===== config.mk =====
export PLATFORM = asap7
export DESIGN_NAME = ha_using_2x1mux
export DESIGN_NICKNAME = d
export VERILOG_FILES = /design/src/rtl/ha_using_2x1mux.sv
export SDC_FILE = /design/constraint.sdc
export NUM_CORES = 1
export LEC_CHECK = 0
export BUFFER_PORTS_ARGS = -buffer_cell BUFx2_ASAP7_75t_R
export CORE_AREA = 1.2 1.2 5.3 5.5
export CORNER = WC
export DETAILED_ROUTE_END_ITERATION = 10
export DIE_AREA = 0 0 6.5 6.7
export SYNTH_ARGS = -nofsm -noshare
export SYNTH_HDL_FRONTEND = slang
export SYNTH_SLANG_ARGS = --single-unit

===== constraint.sdc =====
# times in ps, capacitances in fF
create_clock -name clk -period 405 [get_ports clk]
set_input_delay 60.75 -clock clk [delete_from_list [all_inputs] [get_ports clk]]
set_output_delay 60.75 -clock clk [all_outputs]
set_load 2 [all_outputs]

===== src/rtl/ha_using_2x1mux.sv =====
// Registered WIDTH-lane half adder built only from per-lane 2:1 mux cells.
// Optional saturating carry-event counter enabled by the HA_CARRY_CNT_EN macro.
module ha_using_2x1mux #(
  parameter int unsigned WIDTH = 1,
  parameter int unsigned CNT_W = 16
) (
  input  logic             clk,
  input  logic             rst_n,
  input  logic [WIDTH-1:0] a,
  input  logic [WIDTH-1:0] b,
  input  logic             in_valid,
  output logic [WIDTH-1:0] cy,
  output logic [WIDTH-1:0] s,
`ifdef HA_CARRY_CNT_EN
  output logic [CNT_W-1:0] carry_cnt,
`endif
  output logic             out_valid
);

  logic [WIDTH-1:0] sum_mux;
  logic [WIDTH-1:0] carry_mux;

  // Each lane is two independent 2:1 mux cells; no logic is shared between lanes.
  for (genvar i = 0; i < WIDTH; i++) begin : g_lane
    logic b_n;
    assign b_n          = ~b[i];
    assign sum_mux[i]   = a[i] ? b_n  : b[i];
    assign carry_mux[i] = a[i] ? b[i] : 1'b0;
  end

  // Reset asserts asynchronously but releases through two flops, so capture starts on a clean edge.
  logic [1:0] rst_sync_q;
  logic       run;

  always_ff @(posedge clk or negedge rst_n) begin
    if (!rst_n) begin
      rst_sync_q <= 2'b00;
    end else begin
      rst_sync_q <= {rst_sync_q[0], 1'b1};
    end
  end

  assign run = rst_sync_q[1];

  logic             capture;
  logic [WIDTH-1:0] cy_d, cy_q;
  logic [WIDTH-1:0] s_d, s_q;
  logic             valid_d, valid_q;

  assign capture = run & in_valid;

  always_comb begin
    cy_d    = cy_q;
    s_d     = s_q;
    valid_d = 1'b0;
    if (capture) begin
      cy_d    = carry_mux;
      s_d     = sum_mux;
      valid_d = 1'b1;
    end
  end

  always_ff @(posedge clk or negedge rst_n) begin
    if (!rst_n) begin
      cy_q    <= '0;
      s_q     <= '0;
      valid_q <= 1'b0;
    end else begin
      cy_q    <= cy_d;
      s_q     <= s_d;
      valid_q <= valid_d;
    end
  end

  assign cy        = cy_q;
  assign s         = s_q;
  assign out_valid = valid_q;

`ifdef HA_CARRY_CNT_EN
  logic [CNT_W-1:0] cnt_d, cnt_q;
  logic             carry_event;

  assign carry_event = capture & (|carry_mux);

  always_comb begin
    cnt_d = cnt_q;
    if (carry_event && (cnt_q != {CNT_W{1'b1}})) begin
      cnt_d = cnt_q + 1'b1;
    end
  end

  always_ff @(posedge clk or negedge rst_n) begin
    if (!rst_n) begin
      cnt_q <= '0;
    end else begin
      cnt_q <= cnt_d;
    end
  end

  assign carry_cnt = cnt_q;
`else
  logic unused_cnt_w;
  assign unused_cnt_w = ^CNT_W;
`endif

endmodule


# Yosys cells after proc, flatten, opt, wreduce, memory -nomap -nowiden
# Index checks and enable logic that the tools add are counted.
# classes
muxes	3
n_bitwise	2
# ops
cell	count
1-bit 2-to-1 mux	3
1-bit bitwise AND	1
1-bit inverter	1
# word_totals
ff_bits	5
input_bits	5
out_inout_bits	3
word_cells	9

# Logic depth before layout (Yosys ltp)
# Gate-level depths: netlist (run 1).
# depth
depth_word	2
mapped_depth	3
depth_no_buf	3

# Worst setup path before layout (run 1)
# Ideal clock, no wire load.
# synth_timing
kind	register to register
from	register rst_sync_q[1]
to	register cy_q (netlist: cy)
setup_ps	34.0
arrival_time_ps	179.2
required_ps	371.0
path_slack_ps	191.8
stages_incl_launch_ff	4
n_path_buf	0
period_less_slack_ps	213.2
cell_sequence	DFFASRHQNx1 INVx3 AND4x1 AO21x2
# synth_via
elab_chain_len	1
# synth_rtl
element	line_no	source
start, declared	32	logic [1:0] rst_sync_q;
start signal, assigned	39	rst_sync_q <= {rst_sync_q[0], 1'b1};
1-bit bitwise AND	50	assign capture = run & in_valid;
end signal, assigned	69	cy_q <= cy_d;
end, declared	46	logic [WIDTH-1:0] cy_d, cy_q;
# No other way between the ends.
# A chain may end at the register's enable or synchronous reset.

# Worst setup path after layout (run 1)
# layout_timing
from	register cy_q (netlist: cy)
to	output cy
# layout_lines
element	line_no	source
end, declared	12	output logic [WIDTH-1:0] cy,
# No word-level cell between the ends.

==> results of run 1 <==
[through the flow]
step | util [%] | setup slack [ps]
3_3_place_gp | 27.38 | 190.5
4_1_cts | 29.16 | 146.4
3_5_place_dp | 27.38 | 189.6
6_report | 29.16 | 147.4
2_1_floorplan | - | 191.8
5_1_grt | 29.16 | 138.2
[worst max-delay path, delay by kind of cell, from the launching register on]
family / cells / cell delay (ps)
DFF: 1 / 84
buffers and inverters: 2 / 61
[final cells by class]
| class | instances | area share (%) |
|---|---|---|
| clock buffers | 4 | 6.098 |
| multi-input cells | 6 | 13.41 |
| tie cells | 6 | 5.488 |
| well taps | 30 | 18.29 |
| inverters | 6 | 6.402 |
| repair buffers | 7 | 10.67 |
| flip-flops and latches | 5 | 39.63 |
[cell families (layout without fill, tap and decap cells)]
group | Yosys count | after routing | synth area share [%]
buffers and inverters | 6 | 17 | 10.61
flip-flops | 5 | 5 | 65.66
AO/OA/AOI/OAI | 3 | 3 | 10.10
AND/OR/NAND/NOR | 2 | 2 | 6.566
other | 1 | 6 | 1.515
XOR/XNOR | 1 | 1 | 5.556
[registers in the layout, indices dropped and copies added (netlist names)]
register    count
cy              1
out_valid       1
rst_sync_q      2
s               1
[power by group]
part	total, mW	internal (mW)	switching [mW]	leakage [nW]
logic	0.00468	0.00231	0.00235	18.6
registers	0.0104	0.0101	0.000369	11.9
clock network	0.0123	0.00769	0.00460	3.77
[cells in the mapped netlist]
cell,count,share of area (%)
AND4x1_ASAP7_75t_R,1,3.5
AO21x1_ASAP7_75t_R,1,3.0
AO21x2_ASAP7_75t_R,1,3.5
DFFASRHQNx1_ASAP7_75t_R,5,66
INVx1_ASAP7_75t_R,4,6.1
INVx2_ASAP7_75t_R,1,2.0
INVx3_ASAP7_75t_R,1,2.5
NAND2x1_ASAP7_75t_R,1,3.0
OA21x2_ASAP7_75t_R,1,3.5
TIEHIx1_ASAP7_75t_R,1,1.5
XOR2x2_ASAP7_75t_R,1,5.6
[per-layer routing]
metal	part of all wire (%)	track usage [%]	wire length (µm)	vias to the layer above
M1	-	-	-	77
M3	40	2.973	19	13
M7	0	0	0	-
M4	19	2.910	9	3
M5	11	0.9259	5	0
M6	0	0	0	0
M2	28	1.893	13	85
[how the worst min path moves through the flow]
stage	from	end	slack, ps
final	rst_n	out_valid	2
after global routing	rst_n	rst_sync_q[0]	0.7
after CTS	rst_n	rst_sync_q[0]	2
after detailed placement	rst_n	rst_sync_q[0]	58
after global placement	rst_n	rst_sync_q[0]	58
after floorplan	rst_n	cy	33
[placed cells by master (no fill, tap or decap)]
cell type / synthesis / routed
AO21x2_ASAP7_75t_R: 1 / 1
XOR2x2_ASAP7_75t_R: 1 / 1
BUFx2_ASAP7_75t_R: 0 / 11
DFFASRHQNx1_ASAP7_75t_R: 5 / 5
NAND2x1_ASAP7_75t_R: 1 / 1
AND4x1_ASAP7_75t_R: 1 / 1
INVx1_ASAP7_75t_R: 4 / 4
OA21x2_ASAP7_75t_R: 1 / 1
TIEHIx1_ASAP7_75t_R: 1 / 6
INVx2_ASAP7_75t_R: 1 / 1
INVx3_ASAP7_75t_R: 1 / 1
AO21x1_ASAP7_75t_R: 1 / 1
==> results.txt, run 1 <==
* Slowest cell delay on critical path: 84 ps
- Clock Root Buffer: BUFx2_ASAP7_75t_R
- Peak clock frequency supported by timing: around 3.9 GHz
* Crit path max fanout: 2
- During I/O placement, the number of pins put on the boundary was 8.
* Total power consumption of the routed design: between 0.02 and 0.03 mW
* PortBufs: 7
* Result of the run: finished, final reports clean
* Final-layout fill cell count: 100
* Vias in the first global route: between 200 and 250
- Global-route wire length before repair: around 76 µm
- Total CTS buffers: 3
- After the last flow step, the layout net total stands at 40.
- The clock arrives with 1.988 ps of skew.
* Shortest clock period the worst path allows after layout: around 260 ps
* Die Footprint: 43.55 µm²
- Once the floorplan was initialized, standard cells occupied between 10% and 20% of the core.
- Reg-to-reg critical path startpoint: rst_sync_q[1]
- Share of cells above drive strength 1: between 40 and 50%
* Maximum number of pins on one net before global-route repair: 6
- Gp weighted congestion: 0.4492
* Area of all placed cells without fillers: roughly 4.8 µm²
- The number of antenna diodes in the final layout is 0.
- Multi-input combinational cell area: between 0.6 and 0.7 µm²
* Static leakage power: 34.28 nW
- Cells after Synth: 18
- Vias: ~180
- The number of hold violations in the final report is 0.
- Remaining max-slew budget at the tightest pin: around 85%
* GRT Util Overall: around 1.7%
- A synthesized cell averages 0.1604 µm².
- Worst setup endpoint: cy
- Gates resized during post-CTS repair numbered 0.
- Register-to-Register Path Depth: 3
- Area added between synthesis and finish: 65.65%
* Number of design-rule violations left by the first detailed-router iteration: 1
- Cell chain of the critical path: INVx1, BUFx2
- DRC violations left: 0
- Required time worst endpoint: 344 ps
- For flop-to-flop paths, the worst setup slack is about 190 ps.
* Insertion delay to the later sink of the worst-skew pair: 51 ps
- Count of unique library cells instantiated by Yosys: 11
- The floorplan has 15 rows.
- Summed over all layers, the global routing overflow is 0.
- Detailed placement HPWL: approximately 43 µm
- Summing the sequential cell areas from Yosys gives about two thirds of the chip area.
- For this design the ratio of total power to cell area is approximately 5700 mW/mm².
- Chip Width: 6.500 µm
* Count of H-tree levels built during CTS: 1
- STA classifies the critical path endpoint as an output pin.
* Final setup viols: 0
- Vias per cell: 2.781
- Drt wl/cell: between 0.7 and 0.8 µm
* DRT Pass-1 Iters: 2
- In this run the post-CTS setup repair buffer count came out at 0.
- Adding up every negative setup slack in the final design gives 0 ps.
* Transition time at the pin with the least slew margin: ~47 ps
* Clk pin slew, worst setup/hold paths: between 15 and 20 ps
- Placed Instance Area: roughly 4.5 µm²
- The routed design has around 47 µm of wire.
- The tightest hold path in the finished design has a slack of around 2.0 ps.
- The number of max-slew violations in the final report is 0.
- The endpoint identified for the worst register-to-register timing path is cy.
- In this run, placement finished with an instance count of 60.
- Crit path DAT: 197 ps
- TritonCTS built the clock tree.
* Number of nets with antenna violations after detailed routing: 0
- RSZ-0062 raised after global routing: no
* CTS hold repair buffers: 0
- The critical path is of the register to output pin type.
- #FFs+latches synth: 5
* Mapped Area: between 2 and 3 µm²
- Measured along the y axis, the die boundary spans around 6.7 µm.
- For this run, the number of Yosys warnings is 1.
* Worst hold path class: input pin to asynchronous set/reset pin
- The count of cells in the finished layout, fillers not included, comes to between 60 and 70.
- Clock tree synthesis found a total of 5 sinks.
- Across the VDD grid, the largest voltage drop is between 0.001 and 0.0015 V.
* Final period utilization: ~64%
- No sink is reached through more buffers than the 2 on the longest clock path.
* Critical path startpoint: cy
- STA classifies the critical path startpoint as a register.
- Core Footprint: around 16 µm²
- Slowest-stage cell, CP: DFFASRHQNx1_ASAP7_75t_R
- Summing all flip-flop and latch instances after layout gives around 1.9 µm².
- Max-cap violations in this run came to 0.
(Power assumes the default switching activity.)
==> inputs of run 2 (changes only) <==
- clock period: 405 -> 260 ps (I/O delays scaled with it)
==> run 2 against run 1 <==
  * Sequential share of layout area is 0.60 points lower
  * Utilization is 0.44 points higher
  * Power is 54% higher
  * Clock power is 51% higher
  * Combinational power is 57% higher
  * Design area is 1.5% higher
  * Non-clock buffer count is 1 higher
  * Critical path type unchanged
  * Worst setup slack worse by 120 ps
==> results.txt, run 2 (synthesis gave the netlist of run 1 again) <==
* Result of the run: finished, final reports clean (unchanged)
- Wire length after detailed routing: 41 µm (was 47 µm)
* Die Footprint: 43.55 µm² (unchanged)
- The number of antenna diodes is 0 (unchanged).
- The remaining global-route overflow is 0 (unchanged).
- Nets: 41 (was 40)
* Chip Width: 6.500 µm (unchanged)
- The count of boundary I/O pins is 8 (unchanged).
* Peak clock frequency supported by timing: 4.267 GHz
- The clock tree root buffer cell is BUFx2_ASAP7_75t_R (unchanged).
* Type of the worst setup path: register to output pin (unchanged)
- Worst setup SP type: register (unchanged)
- The most common library cell in the layout ignoring fill and taps is BUFx2_ASAP7_75t_R (unchanged).
- The number of sinks on the clock net was 5 (unchanged).
- The first-iteration detailed-routing DRC count was 0 (was 1).
- The number of flip-flops under the largest register name is 2 (unchanged).
* Static leakage power: 35.22 nW (was 34.28 nW)
- The clock insertion delay at the later pin of the skew report came to 51 ps (about the same).
- GRT Util Overall: 1.556% (was 1.711%)
- Clock tree from TritonCTS: done (unchanged)
- Chip height: 6.700 µm (unchanged)
- Total CTS buffers: 3 (unchanged)
* Shortest clock period the worst path allows after layout: approximately 230 ps
- Detailed placement HPWL: 39.60 µm (was 42.70 µm)
* Floorplan row count: 15 (unchanged)
* Crit. End Element: output pin (unchanged)
- Most Crowded Layer GR: M4 (was M3)
- The global-route M4 utilization is 2.522% (was 2.910%).
- Final setup viols: 0 (unchanged)
- Setup TNS after final layout: 0 ps (unchanged)
- The via count of the first global-routing pass came to 211 (was 216).
* Transition time at the pin with the least slew margin: 47.14 ps (was 47.33 ps)
- M3 routing resource usage after global routing: 1.982% (was 2.973%)
- The starting density of the core came to 17.60% (unchanged).
- M2 track demand over resource: 2.320% (was 1.893%)
- The post-CTS setup-driven buffer insertion count came to 0 (unchanged).
* Vias per cell: 2.862 (was 2.781)
- Final count of hold timing violations: 0 (unchanged)
- The worst slew margin relative to its limit came to 85.27% (was 85.21%).
- Placed Instance Area: 4.491 µm² (unchanged)
- Core Footprint: 16.40 µm² (unchanged)
* Area added between synthesis and finish: 68.17% (was 65.65%)
* DRC violations left: 0 (unchanged)
- Maximum number of pins on one net before global-route repair: 6 (unchanged)
* Max Transition Viols Final: 0 (unchanged)
- The routed wirelength normalized by instance count was 0.6308 µm (was 0.7344 µm).
* Worst hold path class: input pin to asynchronous set/reset pin (unchanged)
- The fraction of layout cells with a size suffix above 1 was 48.57% (was 47.06%).
* DRT Pass-1 Iters: 1 (was 2)
- Area of all placed cells without fillers: 4.855 µm² (was 4.782 µm²)
- The level count of the clock H-tree was 1 (unchanged).
- The arrival time at the worst endpoint came to 195 ps (was 197 ps).
- The first-pass GRT wire length is 71 µm (was 76 µm).
- Largest vdd supply drop: 0.001920 V (was 0.001419 V)
* RSZ-0062 raised after global routing: no (unchanged)
* Areal power density over the cells: 8689 mW/mm² (was 5731 mW/mm²)
* PortBufs: 7 (unchanged)
* Top library cells by usage in the layout, fill and taps aside: 12 x BUFx2_ASAP7_75t_R, 6 x TIEHIx1_ASAP7_75t_R, 5 x DFFASRHQNx1_ASAP7_75t_R (was 11 x BUFx2_ASAP7_75t_R, 6 x TIEHIx1_ASAP7_75t_R, 5 x DFFASRHQNx1_ASAP7_75t_R)
- The final clock skew was 2.541 ps (was 1.988 ps).
- Top register by number of flip-flops: rst_sync_q (unchanged)
* Clock buffer depth: 2 (unchanged)
- Vias: 186 (was 178)
- Final period utilization: approximately 90%
- Number of violations of the max-capacitance limit: 0 (unchanged)
* Clk pin slew, worst setup/hold paths: 17 ps (was 19 ps)
* Gp weighted congestion: 0.4504 (was 0.4492)
- The data required time at the worst endpoint came to 221 ps (was 344 ps).
* Number of nets with antenna violations after detailed routing: 0 (unchanged)
* Crit path max fanout: 2 (unchanged)
-- run 2: cell count changes in the layout (fill, tap and decap cells not counted), sizes merged --
cell  previous run  this run
BUF             11        12
-- run 2: power breakdown --
part           internal (mW)  switching (mW)  leakage [nW]  total (mW)
clock network         0.0120         0.00659          3.77      0.0186
registers             0.0157        0.000604          11.9      0.0163
logic                0.00375         0.00358          19.5     0.00735
-- run 2: what timing repair did --
action	CTS	global route
hold buffers	1	0
endpoints found under the hold margin	5	0
resized for setup	0	0
-- run 2: final timing paths --
path                                    start             to  slack (ps)  cells after the start
worst max-delay path                       cy             cy          26                      2
worst min-delay path                    rst_n  rst_sync_q[0]           4                      2
worst max register to register  rst_sync_q[1]             cy          40                      3
worst min register to register  rst_sync_q[0]  rst_sync_q[1]          68                      1
max in group asynchronous               rst_n      out_valid         241                      2
min in group clk                     in_valid      out_valid          29                      3
-- run 2: layout make-up --
class                      instances  area [µm²]
fill                              84       11.55
tap                               30      0.8748
inverter                           6      0.3062
tie                                6      0.2624
multi-input combinational          6      0.6415
sequential                         5       1.895
timing repair buffer               8      0.5832
clock buffer                       4      0.2916
-- run 2: worst max-delay path: stages (launching register included) --
cell and delay [ps]:
DFFASRHQNx1_ASAP7_75t_R 85, INVx1_ASAP7_75t_R 24, BUFx2_ASAP7_75t_R 35
-- run 2: through the flow --
stage / hold slack, ps / total power [mW] / util [%] / std cells / worst slack [ps]
floorplan: 10.75 / 0.02090 / - / 23 / 46.80
global placement: 36.58 / 0.02381 / 27.38 / 60 / 43.96
detailed placement: 36.63 / 0.02384 / 27.38 / 60 / 43.23
CTS: 3.067 / 0.04266 / 29.60 / 65 / 21.15
global route: 1.286 / 0.04458 / 29.60 / 65 / 12.59
finish: 3.892 / 0.04219 / 29.60 / 65 / 25.67
-- run 2: metal layers --
metal  wire length [µm]  up-vias
M1                    -       79
M2                   14       92
M3                   13       10
M4                    7        5
M5                    5        0
M6                    0        0
M7                    0        -
==> inputs of run 3 (changes only) <==
- CAP_MARGIN: not set -> 20
- CTS_BUF_LIST: not set -> BUFx8_ASAP7_75t_R BUFx16f_ASAP7_75t_R
==> run 3 against run 2 <==
  * Power increased by 48%
  * Via count grew 2.2%
  * Register-to-register slack gained 2 ps
  * Global-route usage rose by 0.14 points
  * Design area is 7.2% higher
  * Critical endpoint unchanged
  * Largest power group unchanged
==> results.txt, run 3 (synthesis gave the netlist of run 1 again) <==
* Vias per cell: 2.879 (was 2.862)
* Transition time at the pin with the least slew margin: 47.12 ps (was 47.14 ps)
- The ratio of total power to cell area was 12010 mW/mm² (was 8689 mW/mm²).
- Core Footprint: 16.40 µm² (unchanged)
* Required time worst endpoint: 221 ps (about the same)
- Cell chain of the critical path: INVx1, BUFx2 (unchanged)
* Antenna diode instance count: 0 (unchanged)
* Insertion delay to the later sink of the worst-skew pair: 57 ps (was 51 ps)
- RSZ-0062 raised after global routing: no (unchanged).
* Worst hold path class: input pin to asynchronous set/reset pin (unchanged)
* Result of the run: finished, final reports clean (unchanged)
- The peak clock frequency supported by timing came to 4.167 GHz (was 4.267 GHz).
* Final period utilization: 92.30% (was 90.13%)
- The startpoint of the worst setup timing path is cy (unchanged).
- Crit. End Element: output pin (unchanged)
- Top-level I/O count: 8 (unchanged)
* Area added between synthesis and finish: 80.29% (was 68.17%)
* Slowest cell delay on critical path: 84 ps (was 85 ps)
- The count of final setup violators is 0 (unchanged).
- The first-iteration detailed-routing DRC count was 13 (was 0).
- The post-layout minimum cycle time came to 240.0 ps (was 234.3 ps).
- Worst clock skew on the final layout: 0.9228 ps (was 2.541 ps)
- The starting density of the core was 17.60% (unchanged).
* Largest vdd supply drop: 0.002523 V (was 0.001920 V)
- The launching point of the worst reg2reg path is rst_sync_q[1] (unchanged).
- The detailed placer's ending HPWL came to 39.60 µm (unchanged).
- Clk pin slew, worst setup/hold paths: 14 ps (was 17 ps)
* Top register by number of flip-flops: rst_sync_q (unchanged)
* Setup TNS after final layout: 0 ps (unchanged)
- Wire length after detailed routing: 43 µm (was 41 µm)
- Gp weighted congestion: 0.4504 (unchanged)
- PortBufs: 7 (unchanged)
* Vias: 190 (was 186)
- The family with the most delay on the worst path is flip-flops (unchanged).
* DRT Pass-1 Iters: 2 (was 1)
* Buffering stage count on the worst path with inverters included: 2 (unchanged)
- Chip Width: 6.500 µm (unchanged)
- The total routing usage reported by global routing came to 1.693% (was 1.556%).
* Nets: 42 (was 41)
- Placed instance count: 60 (unchanged)
- The area of the multi-input gates came to 0.6415 µm² (unchanged).
* Chip height: 6.700 µm (unchanged)
- Static leakage power: 42.65 nW (was 35.22 nW)
- The non-filler instance count after layout is 66 (was 65).
- The fraction of layout cells with a size suffix above 1 was 47.22% (was 48.57%).
* Total CTS buffers: 3 (unchanged)
- The total cell area at the placement stage is 4.491 µm² (unchanged).
* Vias in the first global route: 213 (was 211)
- The clock tree from TritonCTS was done (unchanged).
* Number of resized instances in the post-cts repair step: 0 (unchanged)
- Crit path DAT: 201 ps (was 195 ps)
* Clock buffer depth: 2 (unchanged)
- The post-detailed-route DRC marker count came to 0 (unchanged).
- The number of hold violations in the final report is 0 (unchanged).
- Clock Root Buffer: BUFx8_ASAP7_75t_R (was BUFx2_ASAP7_75t_R)
- Maximum number of pins on one net before global-route repair: 6 (unchanged)
- The number of flip-flops under the largest register name came to 2 (unchanged).
* Crit path max fanout: 2 (unchanged)
- The routed wirelength normalized by instance count is 0.6515 µm (was 0.6308 µm).
* Top library cells by usage in the layout, fill and taps aside: 9 x BUFx2_ASAP7_75t_R, 6 x TIEHIx1_ASAP7_75t_R, 5 x INVx1_ASAP7_75t_R, 5 x DFFASRHQNx1_ASAP7_75t_R, 3 x BUFx8_ASAP7_75t_R (was 12 x BUFx2_ASAP7_75t_R, 6 x TIEHIx1_ASAP7_75t_R, 5 x DFFASRHQNx1_ASAP7_75t_R)
- The startpoint kind of the worst setup timing path was a register (unchanged).
* Die Footprint: 43.55 µm² (unchanged)
* Global-route wire length before repair: 76 µm (was 71 µm)
* Max Transition Viols Final: 0 (unchanged)
* GRT overflow: 0 (unchanged)
- Type of the worst setup path: register to output pin (unchanged)
* Number of violations of the max-capacitance limit: 0 (unchanged)
- The combined flip-flop and latch cell area was 1.895 µm² (unchanged).
* Remaining max-slew budget at the tightest pin: 85.28% (was 85.27%)
- The slowest cell on the critical path is DFFASRHQNx1_ASAP7_75t_R (unchanged).
- Leading cell type in the layout, fill and taps excluded: BUFx2_ASAP7_75t_R (unchanged)
- Floorplan row count: 15 (unchanged)
- Clk sink count: 5 (unchanged)
* Area of all placed cells without fillers: 5.205 µm² (was 4.855 µm²)
- The count of filler cells inserted in the layout was 83 (was 84).
- Number of nets with antenna violations after detailed routing: 0 (unchanged)
- The level count of the clock H-tree came to 1 (unchanged).
## run 3: cell count changes in the layout (fill, tap and decap cells not counted)
| cell | delta |
|---|---|
| BUFx8_ASAP7_75t_R | +3 |
| INVx1_ASAP7_75t_R | +1 |
| BUFx2_ASAP7_75t_R | -3 |
## run 3: report_power, final
part           internal [mW]  total [mW]  switching [mW]
sequential            0.0157      0.0163        0.000607
clock                 0.0310      0.0387         0.00771
combinational        0.00389     0.00754         0.00362
## run 3: final timing paths
kind | end | slack, ps | cells past startpoint
min in group clk | out_valid | 23 | 3
min reg2reg | rst_sync_q[1] | 70 | 1
max reg2reg | cy | 43 | 3
max in group asynchronous | s | 226 | 3
min | rst_sync_q[0] | 21 | 3
max | cy | 20 | 2
## run 3: worst reg2reg max path: stages (launching register included)
cell and delay (ps):
DFFASRHQNx1_ASAP7_75t_R 95, INVx3_ASAP7_75t_R 20, AND4x1_ASAP7_75t_R 46, AO21x2_ASAP7_75t_R 25
## run 3: repair_timing
action | 4_1_cts | 5_1_grt
hold endpoints to repair | 5 | 0
hold buffers | 2 | 0
setup buffers | 0 | 0
## run 3: routing by layer
metal  global-route usage, %  wire length [µm]
M6                         0                 0
M3                     2.439                15
M2                     2.234                12
M7                         0                 0
M4                     2.813                 8
M5                     1.235                 6
## run 3: through the flow
stage                     hold WS, ps  utilization, %  setup WS [ps]  total power [mW]
after floorplan                 10.75               -          46.80           0.02090
after global placement          36.58           27.38          43.96           0.02381
after detailed placement        36.63           27.38          43.23           0.02384
after CTS                       21.47           31.73          16.33           0.06324
after global routing            22.37           31.73          9.989           0.06559
final                           20.93           31.73          20.02           0.06254
## run 3: final cells by class
type	instances	share of cell area, %
flip-flops and latches	5	36.41
well taps	30	16.81
repair buffers	9	12.61
multi-input cells	6	12.32
clock buffers	3	10.08
inverters	6	5.882
tie cells	6	5.042
clock inverters	1	0.8403
